$ cat src/rtl/video_tx_timing_gen_pkg.sv
// Shared 1080p30 timing constants, TX FSM state type and colour-bar palette
// for the video_tx_timing_gen slice.
package video_tx_timing_gen_pkg;

  localparam int TIMING_TOTAL_X      = 2200;
  localparam int TIMING_TOTAL_Y      = 1125;
  localparam int TIMING_ACTIVE_X     = 1920;
  localparam int TIMING_H_FRONT      = 88;
  localparam int TIMING_HSYNC_WIDTH  = 44;
  localparam int TIMING_ACTIVE_LINES = 1080;
  localparam int TIMING_V_FRONT      = 4;
  localparam int TIMING_VSYNC_WIDTH  = 5;

  typedef enum logic {
    SEEK_SOF = 1'b0,
    RUN      = 1'b1
  } tx_state_e;

  localparam logic [23:0] BAR_WHITE   = 24'hFFFFFF;
  localparam logic [23:0] BAR_YELLOW  = 24'hFFFF00;
  localparam logic [23:0] BAR_CYAN    = 24'h00FFFF;
  localparam logic [23:0] BAR_GREEN   = 24'h00FF00;
  localparam logic [23:0] BAR_MAGENTA = 24'hFF00FF;
  localparam logic [23:0] BAR_RED     = 24'hFF0000;
  localparam logic [23:0] BAR_BLUE    = 24'h0000FF;
  localparam logic [23:0] BAR_BLACK   = 24'h000000;

  function automatic logic [23:0] bar_color(input logic [2:0] idx);
    case (idx)
      3'd0:    bar_color = BAR_WHITE;
      3'd1:    bar_color = BAR_YELLOW;
      3'd2:    bar_color = BAR_CYAN;
      3'd3:    bar_color = BAR_GREEN;
      3'd4:    bar_color = BAR_MAGENTA;
      3'd5:    bar_color = BAR_RED;
      3'd6:    bar_color = BAR_BLUE;
      default: bar_color = BAR_BLACK;
    endcase
  endfunction

endpackage

$ cat src/rtl/video_timing_cnt.sv
// Free-running x/y raster counters with active, hsync and vsync decode.
// Never stalls: timing is independent of the pixel stream.
module video_timing_cnt
  import video_tx_timing_gen_pkg::*;
#(
  parameter int TOTAL_X      = TIMING_TOTAL_X,
  parameter int TOTAL_Y      = TIMING_TOTAL_Y,
  parameter int ACTIVE_X     = TIMING_ACTIVE_X,
  parameter int H_FRONT      = TIMING_H_FRONT,
  parameter int HSYNC_WIDTH  = TIMING_HSYNC_WIDTH,
  parameter int ACTIVE_LINES = TIMING_ACTIVE_LINES,
  parameter int V_FRONT      = TIMING_V_FRONT,
  parameter int VSYNC_WIDTH  = TIMING_VSYNC_WIDTH,
  parameter int XW           = $clog2(TOTAL_X),
  parameter int YW           = $clog2(TOTAL_Y)
) (
  input  logic          clk_i,
  input  logic          rst_i,
  output logic [XW-1:0] x,
  output logic [YW-1:0] y,
  output logic          active,
  output logic          hsync,
  output logic          vsync
);

  localparam int HS_FIRST = ACTIVE_X + H_FRONT;
  localparam int HS_LAST  = HS_FIRST + HSYNC_WIDTH - 1;
  localparam int VS_FIRST = ACTIVE_LINES + V_FRONT;
  localparam int VS_LAST  = VS_FIRST + VSYNC_WIDTH - 1;

  // NOTE: sequential state uses non-blocking assignments so every register
  // samples pre-edge values regardless of process evaluation order.
  always_ff @(posedge clk_i or posedge rst_i) begin
    if (rst_i) begin
      x <= '0;
      y <= '0;
    end else if (x == XW'(TOTAL_X - 1)) begin
      x <= '0;
      y <= (y == YW'(TOTAL_Y - 1)) ? '0 : y + 1'b1;
    end else begin
      x <= x + 1'b1;
    end
  end

  assign active = (x < XW'(ACTIVE_X)) && (y < YW'(ACTIVE_LINES));
  assign hsync  = (x >= XW'(HS_FIRST)) && (x <= XW'(HS_LAST));
  assign vsync  = (y >= YW'(VS_FIRST)) && (y <= YW'(VS_LAST));

endmodule

$ cat src/rtl/video_tx_timing_gen.sv
// AXI4-Stream to parallel RGB video transmitter with SOF/EOL resync.
// Optional colour-bar generator enabled by defining VIDEO_TX_COLOR_BARS_EN.
module video_tx_timing_gen
  import video_tx_timing_gen_pkg::*;
#(
  parameter int TOTAL_X                     = TIMING_TOTAL_X,
  parameter int TOTAL_Y                     = TIMING_TOTAL_Y,
  parameter int ACTIVE_X                    = TIMING_ACTIVE_X,
  parameter int DE_NEGEDGE_TO_HSYNC_POSEDGE = TIMING_H_FRONT,
  parameter int HSYNC_WIDTH                 = TIMING_HSYNC_WIDTH,
  parameter int ACTIVE_LINES                = TIMING_ACTIVE_LINES,
  parameter int VERTICAL_BLANKING_POST      = TIMING_V_FRONT,
  parameter int VSYNC_WIDTH                 = TIMING_VSYNC_WIDTH
) (
  input  logic        clk_i,
  input  logic        rst_i,
`ifdef VIDEO_TX_COLOR_BARS_EN
  input  logic        pattern_en_i,
`endif
  input  logic [23:0] video_tdata_i,
  input  logic        video_tvalid_i,
  output logic        video_tready_o,
  input  logic        video_tuser_i,
  input  logic        video_tlast_i,
  output logic [23:0] rgb_o,
  output logic        de_o,
  output logic        hsync_o,
  output logic        vsync_o,
  output logic        underflow_o
);

  localparam int XW = $clog2(TOTAL_X);
  localparam int YW = $clog2(TOTAL_Y);

  logic [XW-1:0] x;
  logic [YW-1:0] y;
  logic          active, hsync, vsync;

  video_timing_cnt #(
    .TOTAL_X     (TOTAL_X),
    .TOTAL_Y     (TOTAL_Y),
    .ACTIVE_X    (ACTIVE_X),
    .H_FRONT     (DE_NEGEDGE_TO_HSYNC_POSEDGE),
    .HSYNC_WIDTH (HSYNC_WIDTH),
    .ACTIVE_LINES(ACTIVE_LINES),
    .V_FRONT     (VERTICAL_BLANKING_POST),
    .VSYNC_WIDTH (VSYNC_WIDTH),
    .XW          (XW),
    .YW          (YW)
  ) u_cnt (
    .clk_i (clk_i),
    .rst_i (rst_i),
    .x     (x),
    .y     (y),
    .active(active),
    .hsync (hsync),
    .vsync (vsync)
  );

  tx_state_e   state, state_n;
  logic        tready_c, underflow_n;
  logic [23:0] rgb_n;
  logic        origin, last_x, sof_at_origin, run_now;

  assign origin        = (x == '0) && (y == '0);
  assign last_x        = (x == XW'(ACTIVE_X - 1));
  // A held SOF at the origin is consumed in the same cycle the FSM locks.
  assign sof_at_origin = video_tvalid_i && video_tuser_i && origin;
  assign run_now       = (state == RUN) || sof_at_origin;

`ifdef VIDEO_TX_COLOR_BARS_EN
  logic [2:0] bar_idx;
  assign bar_idx = 3'(x / XW'(ACTIVE_X / 8));
`endif

  // NOTE: every combinational output gets a default first, so no path
  // through the if/else tree can infer a latch.
  always_comb begin
    state_n     = state;
    tready_c    = 1'b0;
    rgb_n       = '0;
    underflow_n = 1'b0;

    if (!run_now) begin
      // Discard beats until SOF, then hold the SOF beat.
      tready_c = video_tvalid_i && !video_tuser_i;
    end else begin
      state_n = RUN;
      if (active) begin
        if (!video_tvalid_i) begin
          tready_c    = 1'b1;
          underflow_n = 1'b1;
          state_n     = SEEK_SOF;
        end else if (video_tuser_i && !origin) begin
          underflow_n = 1'b1;
          state_n     = SEEK_SOF;
        end else begin
          tready_c = 1'b1;
          rgb_n    = video_tdata_i;
          if ((!video_tuser_i && origin) || (video_tlast_i != last_x)) begin
            underflow_n = 1'b1;
            state_n     = SEEK_SOF;
          end
        end
      end
    end

`ifdef VIDEO_TX_COLOR_BARS_EN
    if (pattern_en_i) begin
      tready_c    = 1'b1;
      underflow_n = 1'b0;
      state_n     = SEEK_SOF;
      rgb_n       = active ? bar_color(bar_idx) : '0;
    end
`endif
  end

  // Ready is combinational; force it low while reset is held.
  assign video_tready_o = tready_c && !rst_i;

  always_ff @(posedge clk_i or posedge rst_i) begin
    if (rst_i) begin
      state       <= SEEK_SOF;
      rgb_o       <= '0;
      de_o        <= 1'b0;
      hsync_o     <= 1'b0;
      vsync_o     <= 1'b0;
      underflow_o <= 1'b0;
    end else begin
      state       <= state_n;
      rgb_o       <= rgb_n;
      de_o        <= active;
      hsync_o     <= hsync;
      vsync_o     <= vsync;
      underflow_o <= underflow_n;
    end
  end

endmodule

$ cat config.mk
export PLATFORM = ihp-sg13g2
export DESIGN_NAME = video_tx_timing_gen
export DESIGN_NICKNAME = d
export VERILOG_FILES = /design/src/rtl/video_tx_timing_gen_pkg.sv /design/src/rtl/video_timing_cnt.sv /design/src/rtl/video_tx_timing_gen.sv
export SDC_FILE = /design/constraint.sdc
export NUM_CORES = 1
export LEC_CHECK = 0
export BUFFER_PORTS_ARGS = -buffer_cell sg13g2_buf_4
export CORE_UTILIZATION = 48
export CTS_CLUSTER_SIZE = 7
export DETAILED_ROUTE_END_ITERATION = 7
export PLACE_DENSITY = 0.76
export SLEW_MARGIN = 20
export SYNTH_ARGS = -nofsm -noshare
export SYNTH_HDL_FRONTEND = slang
export SYNTH_SLANG_ARGS = --single-unit
export TNS_END_PERCENT = 5
$ cat constraint.sdc
create_clock -name clk_i -period 1.5 [get_ports clk_i]
set_input_delay 0.075 -clock clk_i [delete_from_list [all_inputs] [get_ports clk_i]]
set_output_delay 0.075 -clock clk_i [all_outputs]
set_load 0.02 [all_outputs]
==> parameters.txt, run 1 <==
Parameter                              Value

STA
  Total count of hold-check failures in the final report    0
  Clock period minus worst slack    roughly 1.6 ns
  Final Hold Slack    slightly above 0.03 ns
  Unrepaired setup endpoints after global routing    true
  Highest attainable clock frequency    approximately 640 MHz
  Worst Setup Slack, final    -0.0658 ns
  Worst-Margin Slew    0.280 ns
  Max-fanout violation count    0
  Final max-slew violation count    0
  Setup TNS Final    -0.0926 ns
  Post-route fraction of the period consumed by the critical path    104%
  Post-Route Skew    ~0.0046 ns
  Count of final setup violators    5
  Relative slew slack    around nine tenths

Global route
  Maximum number of pins on one net before global-route repair    9
  Overall overflow remaining after global route    0
  First-pass GRT wire length    around 12000 um
  GRT Overall Usage    roughly 7%
  Number of global-route vias before repair    1784
  Initial antenna violation count    0

Placement
  Port bufs    57
  Total half-perimeter wirelength after legalization and detailed placement    5390 um
  Placer's final routability congestion estimate    between 0.4 and 0.5

Finish
  Layout cell share with drive strength beyond 1    between 20 and 30%
  Number of nets at the end of the flow    ~350
  Final core utilization    slightly above 70%
  Area growth from synthesis to layout    40.3%
  Final antenna diode count    0

Status
  Failing checks    setup timing
  Status    finished with violations

Worst setup path
  Critical Path Source Type    register
  Endpoint of the most critical setup path    video_tready_o
  Critical path's largest stage delay    between 0.2 and 0.25 ns
  Reg-to-reg critical path startpoint    u_cnt.x[3]
  Endpoint of the worst register-to-register path    rgb_o[13]
  Worst Setup End Kind    output pin
  Critical Path Start    u_cnt.x[3]
  Slowest library cell on the worst path    sg13g2_or4_1
  Worst reg2reg setup slack    -0.01 ns
  Worst Path Arrival    roughly 1.5 ns
  Depth of the worst register-to-register path    9
  Category of the most critical setup path    reg -> out
  Maximum fanout along the worst path    2
  Worst Path Required    1.42 ns
  Cell Chain, Critical Path    or4_1, nor4_2, nand4_1, buf_2, a21o_1, a221oi_1, buf_4

Yosys
  Share of the yosys chip area belonging to registers    ~63%
  Number of cells produced by synthesis    ~190
  Post-Syn Nets    220
  Synthesized area    4040 um2
  Number of flip-flops and latches in the synthesized netlist    52
  Largest area contributor in the netlist    sg13g2_dfrbpq_1
  Most area-consuming cells after synthesis    sg13g2_dfrbpq_1 (63%), sg13g2_and2_1 (5.8%), sg13g2_xnor2_1 (5.0%), sg13g2_xor2_1 (3.2%), sg13g2_nand2_1 (2.9%)
  Count of different cell masters after synthesis    28
  Total of warnings raised by yosys    1
  Share of the synthesized area in the top cell type    approximately 63%
  Mean post-synth cell area    between 20 and 25 um2

Detailed routing
  Post-Route WL    a little over 8000 um
  First-pass iteration count of the detailed router    4
  Top metal layer carrying routed signals    Metal5
  Average via count per standard cell    5.66
  Drt wl/cell    25.8 um
  Total via count in the routed design    between 1500 and 2000
  Number of DRC violations after detailed routing    0
  Metal3 routed WL    roughly 3000 um
  First DRT Iteration DRCs    160
  Antenna Nets Post-Route    0
  Metal4 Wirelength    300 um
  Routed length on Metal2    approximately 5000 um

Floorplanning
  Die width    between 100 and 150 um
  Number of core rows    23
  Height of the die    ~130 um
  Number of ports placed on the die boundary    58
  Well tap count    0
  Die area    16100 um2
  Initial Util    ~51%
  Core Box Area    between 7000 and 8000 um2

Worst hold path
  Path category of the worst min-delay check    in -> reg

Pwr
  Reg power frac    around 75%
  Peak supply drop    about 6.0 mV
  Proportion of power drawn by combinational gates    4.5%
  Power density over the cells    438 nW/um2
  Power, Total    0.00248 W
  Leakage power    195 nW
  Share of power burned in the clock network    between 20% and 30%
  Sw Share    a little over an eighth
  Internal power    around 0.0022 W
  Net Sw Power    between 0.0003 and 0.0004 W

CTS
  Worst skew pair latency    approximately 0.22 ns
  Number of buffers inserted during clock tree synthesis    9
  Number of levels the H-tree was split into    3
  Clock slew at the register clock pins of the worst setup and hold paths    roughly 0.050 ns
  Root buffer cell    sg13g2_buf_4
  Buffer levels on the longest clock path    2
  TritonCTS clock tree    built
  # clock sinks    52

Flow run
  # Max-Cap Violations    0
[cells by family (layout without fill, tap and decap cells)]
family | after synthesis | count (layout) | synth area share (%)
AO/OA/AOI/OAI | 13 | 13 | 3.46
XOR/XNOR | 23 | 23 | 8.27
buffers and inverters | 10 | 138 | 2.74
flip-flops | 52 | 52 | 63.1
AND/OR/NAND/NOR | 93 | 93 | 22.4
[synthesized netlist by cell type, drive strengths merged]
master	instances
dfrbpq	52
and2	26
nand2	16
xnor2	14
nor2	12
xor2	9
nand4	8
nand3	7
nor4	7
inv	6
and3	5
a21o	4
buf	4
o21ai	4
a21oi	3
and4	3
nor3	3
or2	3
or4	2
a221oi	1
a22oi	1
nand2b	1
[flip-flops by register name, indices dropped and copies added, names as in the netlist]
register	count
rgb_o	24
vsync_o	1
de_o	1
u_cnt.y	11
underflow_o	1
u_cnt.x	12
state	1
hsync_o	1
[power by group through the flow]
| stage | sequential, W | clock [W] | combinational (W) |
|---|---|---|---|
| after floorplan | 0.00188 | 0 | 0.0000176 |
| after global placement | 0.00188 | 0 | 0.0000690 |
| after detailed placement | 0.00188 | 0 | 0.0000699 |
| after CTS | 0.00185 | 0.000523 | 0.000109 |
| after global routing | 0.00185 | 0.000576 | 0.000120 |
| final | 0.00185 | 0.000517 | 0.000112 |
[worst min-delay path by stage]
stage / slack, ns / startpoint / endpoint / depth (start not counted)
global route: 0.03 / video_tuser_i / state / 3
detailed placement: 0.23 / video_tdata_i[14] / rgb_o[14] / 2
floorplan: 0.16 / video_tdata_i[0] / rgb_o[0] / 1
CTS: 0.003 / video_tdata_i[20] / rgb_o[20] / 2
global placement: 0.23 / video_tdata_i[0] / rgb_o[0] / 2
finish: 0.03 / video_tuser_i / state / 3
[layout by cell type (no fill, tap or decap), types with 2 or more instances in the layout]
cell and instances:
sg13g2_nor4_1 3, sg13g2_and2_1 26, sg13g2_o21ai_1 4, sg13g2_nand2_1 16
sg13g2_dfrbpq_1 47, sg13g2_a21oi_1 3, sg13g2_nor3_1 2, sg13g2_inv_1 10
sg13g2_and3_1 3, sg13g2_buf_4 69, sg13g2_buf_2 4, sg13g2_and3_2 2
sg13g2_dfrbpq_2 5, sg13g2_and4_1 2, sg13g2_dlygate4sd3_1 24, sg13g2_or2_1 2
sg13g2_nor4_2 4, sg13g2_nand4_1 8, sg13g2_xnor2_1 14, sg13g2_buf_1 31
sg13g2_nor2_1 11, sg13g2_xor2_1 9, sg13g2_or4_1 2, sg13g2_a21o_1 4
sg13g2_nand3_1 7
[worst max-delay path: cells and delay by family, from the launching register on]
family	cells	cell delay, ns
AND/OR/NAND/NOR	3	0.53
AO/OA/AOI/OAI	2	0.27
flip-flops	1	0.18
buffers and inverters	2	0.28
[metal layers]
metal | GRT usage [%] | up-vias
Metal5 | 0 | -
Metal2 | 21.1 | 790
Metal4 | 0.297 | 2
Metal1 | - | 944
Metal3 | 8.82 | 69
[metrics by stage]
| stage | cell area (um2) | setup WS [ns] | std cells |
|---|---|---|---|
| after floorplan | 4040 | 0.0672 | 191 |
| after global placement | 4950 | 0.0602 | 266 |
| after detailed placement | 4950 | 0.0310 | 266 |
| after CTS | 5580 | -0.0396 | 313 |
| after global routing | 5660 | -0.171 | 319 |
| final | 5660 | -0.0658 | 319 |
[what timing repair did]
item,4_1_cts,5_1_grt
hold buffers,23,1
gates resized for setup,8,9
setup buffers,11,5
endpoints found under the hold margin,23,1
pin swaps,6,9
setup endpoints to repair,1,29
[cell type report]
type	count	area [um2]
clock buffer	9	131
multi-input combinational	129	1400
sequential	52	2560
timing repair buffer	119	1520
clock inverter	4	21.8
fill	313	2270
inverter	6	32.7
Note: power is estimated with default switching activity, not from simulation.
==> run 2: changes to the inputs <==
- CELL_PAD_IN_SITES_DETAIL_PLACEMENT: unset -> 1
- CELL_PAD_IN_SITES_GLOBAL_PLACEMENT: unset -> 1
- CORE_UTILIZATION: 48 -> 39
- HOLD_SLACK_MARGIN: unset -> 0.05
==> run 2 against run 1 <==
  * The run still ends with setup timing unresolved
  * Die area rose by 16%
  * Sequential share of layout area is 0.35 points lower
  * Fmax is 2.4% higher
  * Critical path depth is the same
  * Worst setup slack gained 0.037 ns
  * Via count is 0.33% lower
  * Hold slack better by 0.065 ns
  * Critical path type unchanged
  * Flip-flop and latch count did not move
==> parameters.txt, run 2 (synthesized netlist as in run 1, its figures left out) <==
Parameter                              Value

Worst setup path
  Critical Path Source Type    register (unchanged)
  Category of the most critical setup path    reg -> out (unchanged)
  Worst Path Arrival    1.45 ns (was 1.49 ns)
  Critical path's largest stage delay    0.23 ns (about the same)
  Cell Chain, Critical Path    or4_1, nor4_2, nand4_1, buf_2, a21o_1, a221oi_1, buf_4 (unchanged)
  Maximum fanout along the worst path    2 (unchanged)
  Buffers plus inverters on the worst setup path    2 (unchanged)
  Worst Setup End Kind    output pin (unchanged)
  Worst Path Required    1.42 ns (about the same)
  Slowest library cell on the worst path    sg13g2_or4_1 (unchanged)
  Kind of cell with the highest combined delay on the critical path    simple AND/OR/NAND/NOR gates (unchanged)

Finish
  Layout cell share with drive strength beyond 1    27.6% (about the same)
  Filler Cells Inserted    638 (was 313)
  Number of nets at the end of the flow    349 (was 346)
  Commonest non-fill, non-tap cell in the layout    sg13g2_buf_4 (unchanged)
  Biggest regs    rgb_o: 24 flops, u_cnt.x: 12 flops, u_cnt.y: 11 flops (unchanged)
  Final core utilization    57.3% (was 71.4%)
  Largest reg by FF count    rgb_o (unchanged)
  Leading cell types in the layout, fill and taps excluded    sg13g2_buf_4 (66), sg13g2_dfrbpq_1 (48), sg13g2_buf_1 (30) (was sg13g2_buf_4 (69), sg13g2_dfrbpq_1 (47), sg13g2_buf_1 (31))
  Number of flip-flops in the largest register    24 (unchanged)
  Count of placed standard cells in the final layout, fillers left out    322 (was 319)
  Final antenna diode count    0 (unchanged)
  Area growth from synthesis to layout    41.3% (was 40.3%)

CTS
  Number of buffers inserted during clock tree synthesis    9 (unchanged)
  Root buffer cell    sg13g2_buf_4 (unchanged)
  Buffer levels on the longest clock path    2 (unchanged)
  Worst skew pair latency    0.23 ns (was 0.22 ns)
  # clock sinks    52 (unchanged)
  Number of levels the H-tree was split into    3 (unchanged)
  TritonCTS clock tree    built (unchanged)
  Clock slew at the register clock pins of the worst setup and hold paths    0.05 ns (about the same)

STA
  Count of final setup violators    14 (was 5)
  Total count of hold-check failures in the final report    0 (unchanged)
  Highest attainable clock frequency    654 MHz (was 639 MHz)
  Post-Route Skew    0.00657 ns (was 0.00464 ns)
  Final Hold Slack    0.0948 ns (was 0.0302 ns)
  Post-route fraction of the period consumed by the critical path    102% (was 104%)
  Relative slew slack    90.4% (was 88.8%)
  Worst Setup Slack, final    -0.0289 ns (was -0.0658 ns)
  Worst-Margin Slew    0.240 ns (was 0.280 ns)
  Final max-slew violation count    0 (unchanged)
  Max-fanout violation count    0 (unchanged)
  Unrepaired setup endpoints after global routing    true (unchanged)
  Clock period minus worst slack    1.53 ns (was 1.57 ns)

Detailed routing
  Metal4 Wirelength    146 um (was 300 um)
  Average via count per standard cell    5.59 (was 5.66)
  First DRT Iteration DRCs    134 (was 160)
  Routed length on Metal2    5370 um (was 4990 um)
  Post-Route WL    8530 um (was 8220 um)
  First-pass iteration count of the detailed router    4 (unchanged)
  Total via count in the routed design    1799 (was 1805)
  Antenna Nets Post-Route    0 (unchanged)
  Metal3 routed WL    3010 um (was 2930 um)
  Top metal layer carrying routed signals    Metal4 (was Metal5)
  Drt wl/cell    26.5 um (was 25.8 um)
  Number of DRC violations after detailed routing    0 (unchanged)

Pwr
  Peak supply drop    4.60 mV (was 6.04 mV)
  Share of power burned in the clock network    21.0% (was 20.8%)
  Net Sw Power    0.000333 W (was 0.000326 W)
  Power density over the cells    437 nW/um2 (was 438 nW/um2)
  Internal power    0.00216 W (about the same)
  Proportion of power drawn by combinational gates    4.7% (was 4.5%)
  Sw Share    13.4% (was 13.1%)
  Reg power frac    74.3% (was 74.7%)
  Leakage power    274 nW (was 195 nW)

Worst hold path
  Path category of the worst min-delay check    in -> async (was in -> reg)

Global route
  Initial antenna violation count    0 (unchanged)
  Overall overflow remaining after global route    0 (unchanged)
  GRT Overall Usage    6.67% (was 7.15%)
  Number of global-route vias before repair    1930 (was 1784)
  Maximum number of pins on one net before global-route repair    9 (unchanged)
  First-pass GRT wire length    13400 um (was 12500 um)

Floorplanning
  Die width    137 um (was 127 um)
  Number of ports placed on the die boundary    58 (unchanged)
  Height of the die    137 um (was 127 um)
  Core Box Area    9950 um2 (was 7930 um2)
  Well tap count    0 (unchanged)
  Number of core rows    26 (was 23)
  Die area    18700 um2 (was 16100 um2)
  Initial Util    40.6% (was 50.9%)

Placement
  Placer's final routability congestion estimate    0.512 (was 0.460)
  Cell Count Post-Placement    277 (was 266)
  Total half-perimeter wirelength after legalization and detailed placement    5920 um (was 5390 um)
  Worst setup slack after placement    0.0478 ns (was 0.0310 ns)
  Port bufs    57 (unchanged)

Status
  Failing checks    setup timing (unchanged)
  Status    finished with violations (unchanged)

Flow run
  # Max-Cap Violations    0 (unchanged)
## run 2: path summary, 6_finish.rpt
path                                     from        endpoint  slack [ns]  depth (start not counted)
worst max-delay path               u_cnt.x[8]  video_tready_o       -0.03                          7
worst min-delay path                    rst_i      u_cnt.y[5]        0.09                          2
worst max register to register     u_cnt.x[8]        rgb_o[2]       -0.01                          9
worst min register to register     u_cnt.y[9]      u_cnt.y[9]        0.31                          1
max in group asynchronous               rst_i        rgb_o[2]        0.93                          4
min in group clk_i              video_tlast_i     underflow_o        0.23                          4
## run 2: cell type report
cell class	instances	area, um2	area share, %
timing repair buffer	122	1570	27.5
clock buffer	9	131	2.29
clock inverter	4	21.8	0.382
sequential	52	2550	44.8
inverter	6	32.7	0.573
multi-input combinational	129	1400	24.5
## run 2: routing by layer
metal,global-route usage (%),vias up
Metal4,0.203,0
Metal2,19.5,818
Metal3,8.36,30
Metal5,0,-
Metal1,-,951
## run 2: per-stage QoR
stage	TNS [ns]	power [W]	area, um2
6_report	-0.0997	0.00249	5700
5_1_grt	-1.62	0.00257	5700
4_1_cts	-0.00238	0.00251	5670
3_5_place_dp	0	0.00195	5030
3_3_place_gp	0	0.00195	5030
2_1_floorplan	0	0.00190	4040
## run 2: timing repair
action	4_1_cts	5_1_grt
endpoints found under the setup margin	1	26
pin swaps	4	10
setup buffers	5	1
endpoints found under the hold margin	25	0
hold buffers	26	0
resized for setup	7	8
## run 2: power by group through the flow
| stage | clock network (W) | registers [W] | logic (W) |
|---|---|---|---|
| after floorplan | 0 | 0.00188 | 0.0000176 |
| after global placement | 0 | 0.00188 | 0.0000704 |
| after detailed placement | 0 | 0.00188 | 0.0000717 |
| after CTS | 0.000540 | 0.00185 | 0.000116 |
| after global routing | 0.000596 | 0.00185 | 0.000126 |
| final | 0.000524 | 0.00185 | 0.000116 |
==> run 3: changes to the inputs <==
--- a/config.mk
+++ b/config.mk
@@ -12,6 +12,8 @@
 export CTS_CLUSTER_SIZE = 7
 export DETAILED_ROUTE_END_ITERATION = 7
+export GPL_TIMING_DRIVEN = 1
 export HOLD_SLACK_MARGIN = 0.05
 export PLACE_DENSITY = 0.76
+export SKIP_LAST_GASP = 1
 export SLEW_MARGIN = 20
 export SYNTH_ARGS = -nofsm -noshare
==> constraint.sdc (replaced) <==
create_clock -name clk_i -period 1.5 [get_ports clk_i]
set_input_delay 0 -clock clk_i [delete_from_list [all_inputs] [get_ports clk_i]]
set_output_delay 0 -clock clk_i [all_outputs]
set_load 0.02 [all_outputs]
==> run 3 against run 2 <==
  * The flow now finishes without violations
  * Total power grew 0.63%
  * Clock skew grew 0.0012 ns
  * Core utilization shrank 0.33 points
  * Hold slack gained 0.087 ns
  * Critical path type unchanged
==> parameters.txt, run 3 (synthesized netlist as in run 1, its figures left out) <==
Parameter                              Value

Detailed routing
  First-pass iteration count of the detailed router    4 (unchanged)
  Drt wl/cell    27.0 um (was 26.5 um)
  First DRT Iteration DRCs    76 (was 134)
  Number of DRC violations after detailed routing    0 (unchanged)
  Total via count in the routed design    1775 (was 1799)
  Post-Route WL    8610 um (was 8530 um)
  Average via count per standard cell    5.56 (was 5.59)
  Antenna Nets Post-Route    0 (unchanged)

STA
  Highest attainable clock frequency    681 MHz (was 654 MHz)
  Final max-slew violation count    0 (unchanged)
  Clock period minus worst slack    1.47 ns (was 1.53 ns)
  Post-Route Skew    0.00780 ns (was 0.00657 ns)
  Worst-Margin Slew    0.240 ns (about the same)
  Final Hold Slack    0.181 ns (was 0.0948 ns)
  Unrepaired setup endpoints after global routing    true (unchanged)
  Relative slew slack    90.4% (about the same)
  Total count of hold-check failures in the final report    0 (unchanged)
  Count of final setup violators    0 (was 14)
  Max-fanout violation count    0 (unchanged)
  Post-route fraction of the period consumed by the critical path    97.8% (was 102%)

Global route
  Number of global-route vias before repair    1878 (was 1930)
  GR Layer Usage Metal4    0% (was 0.203%)
  Highest-utilization routing layer at the global route stage    Metal2 (unchanged)
  Metal2 demand-to-capacity share in global routing    18.4% (was 19.5%)
  Overall overflow remaining after global route    0 (unchanged)
  Maximum number of pins on one net before global-route repair    9 (unchanged)
  GRT Overall Usage    6.37% (was 6.67%)
  Metal3 capacity usage during global routing    8.28% (was 8.36%)
  First-pass GRT wire length    12900 um (was 13400 um)
  Initial antenna violation count    0 (unchanged)

Worst setup path
  Maximum fanout along the worst path    5 (was 2)
  Worst Setup End Kind    output pin (unchanged)
  Critical path's largest stage delay    0.23 ns (about the same)
  Cell Chain, Critical Path    nor4_2, buf_2, nand2_1, a21o_1, buf_1, a21o_1, a221oi_1, buf_4 (was or4_1, nor4_2, nand4_1, buf_2, a21o_1, a221oi_1, buf_4)
  Kind of cell with the highest combined delay on the critical path    compound AO/OA/AOI/OAI gates (was simple AND/OR/NAND/NOR gates)
  Worst Path Arrival    1.47 ns (was 1.45 ns)
  Critical Path Source Type    register (unchanged)
  Worst Path Required    1.50 ns (was 1.42 ns)
  Slowest library cell on the worst path    sg13g2_dfrbpq_1 (was sg13g2_or4_1)
  Most repeated library cell on the critical path    sg13g2_a21o_1
  Buffers plus inverters on the worst setup path    3 (was 2)
  Category of the most critical setup path    reg -> out (unchanged)

Finish
  Number of nets at the end of the flow    346 (was 349)
  Layout cell share with drive strength beyond 1    27.0% (was 27.6%)
  Area occupied by multi-input gates    1410 um2 (was 1400 um2)
  Final antenna diode count    0 (unchanged)
  Commonest non-fill, non-tap cell in the layout    sg13g2_buf_4 (unchanged)
  Leading cell types in the layout, fill and taps excluded    sg13g2_buf_4 (66), sg13g2_dfrbpq_1 (49), sg13g2_buf_1 (30) (was sg13g2_buf_4 (66), sg13g2_dfrbpq_1 (48), sg13g2_buf_1 (30))
  Biggest regs    rgb_o: 24 flops, u_cnt.x: 12 flops, u_cnt.y: 11 flops (unchanged)
  Sequential cell area    2550 um2 (about the same)
  Area growth from synthesis to layout    40.4% (was 41.3%)
  Number of flip-flops in the largest register    24 (unchanged)
  Area of all placed cells without fillers    5670 um2 (was 5700 um2)
  Filler Cells Inserted    610 (was 638)
  Largest reg by FF count    rgb_o (unchanged)

Flow run
  # Max-Cap Violations    0 (unchanged)

Floorplanning
  Number of ports placed on the die boundary    58 (unchanged)
  Die width    137 um (unchanged)
  Well tap count    0 (unchanged)
  Core Box Area    9950 um2 (unchanged)
  Number of core rows    26 (unchanged)
  Height of the die    137 um (unchanged)
  Initial Util    40.6% (unchanged)
  Die area    18700 um2 (unchanged)

Pwr
  Peak supply drop    5.23 mV (was 4.60 mV)
  Leakage power    282 nW (was 274 nW)
  Power density over the cells    442 nW/um2 (was 437 nW/um2)

CTS
  # clock sinks    52 (unchanged)
  Worst skew pair latency    0.24 ns (was 0.23 ns)
  TritonCTS clock tree    built (unchanged)
  Clock slew at the register clock pins of the worst setup and hold paths    0.05 ns (about the same)
  Number of buffers inserted during clock tree synthesis    9 (unchanged)
  Root buffer cell    sg13g2_buf_4 (unchanged)
  Number of levels the H-tree was split into    3 (unchanged)
  Buffer levels on the longest clock path    2 (unchanged)

Placement
  Port bufs    57 (unchanged)
  Placer's final routability congestion estimate    0.517 (was 0.512)
  Total half-perimeter wirelength after legalization and detailed placement    6000 um (was 5920 um)
  Placed Instance Area    5030 um2 (unchanged)

Status
  Status    finished, final reports clean (was finished with violations)

Worst hold path
  Path category of the worst min-delay check    in -> async (unchanged)
==> run 3: final cells by class <==
cell class | instances | share of cell area, %
multi-input combinational | 129 | 24.8
clock inverter | 4 | 0.384
inverter | 6 | 0.576
sequential | 52 | 45.0
timing repair buffer | 119 | 26.9
clock buffer | 9 | 2.30
==> run 3: final timing paths <==
kind	startpoint	end	slack [ns]	cells past startpoint
setup reg to reg	u_cnt.x[0]	u_cnt.y[10]	0.06	7
hold / removal	rst_i	u_cnt.y[6]	0.18	3
setup / recovery	u_cnt.y[8]	video_tready_o	0.03	8
hold reg to reg	u_cnt.x[10]	u_cnt.x[10]	0.30	1
min in group clk_i	video_tlast_i	underflow_o	0.19	4
max in group asynchronous	rst_i	hsync_o	1.01	4
==> run 3: worst register-to-register path, stage delays in order, from the launching register on <==
cell and delay, ns:
sg13g2_dfrbpq_1 0.26, sg13g2_nand3_1 0.19, sg13g2_nor4_2 0.17, sg13g2_buf_2 0.14
sg13g2_and4_2 0.23, sg13g2_nand4_1 0.14, sg13g2_xor2_1 0.13, sg13g2_nor2_2 0.05
==> run 3: metrics by stage <==
stage / instances / setup TNS [ns] / setup WS [ns] / util, % / power (W)
after floorplan: 191 / 0 / 0.0672 / - / 0.00190
after CTS: 316 / 0 / 0.000133 / 56.4 / 0.00252
after global routing: 319 / -1.13 / -0.0962 / 57.0 / 0.00258
after global placement: 277 / 0 / 0.0799 / 50.5 / 0.00195
after detailed placement: 277 / 0 / 0.0363 / 50.5 / 0.00195
final: 319 / 0 / 0.0323 / 57.0 / 0.00251
==> run 3: timing repair <==
| item | 4_1_cts | 5_1_grt |
|---|---|---|
| cloned | 0 | 0 |
| hold endpoints to repair | 25 | 0 |
| hold buffers | 26 | 0 |
| setup endpoints to repair | 1 | 28 |
| pin swaps | 1 | 7 |
| setup buffers | 0 | 3 |
| resized for setup | 2 | 7 |
==> run 3: layer usage <==
layer	share of wire (%)	wire length, um
Metal3	36	3060
Metal2	64	5510
Metal4	0.49	42
Metal5	0	0
==> run 3: power breakdown <==
| group | internal, W | total (W) | switching, W |
|---|---|---|---|
| Clock | 0.000229 | 0.000539 | 0.000310 |
| Combinational | 0.0000771 | 0.000117 | 0.0000398 |
| Sequential | 0.00185 | 0.00185 | 0 |
| Total | 0.00216 | 0.00251 | 0.000350 |
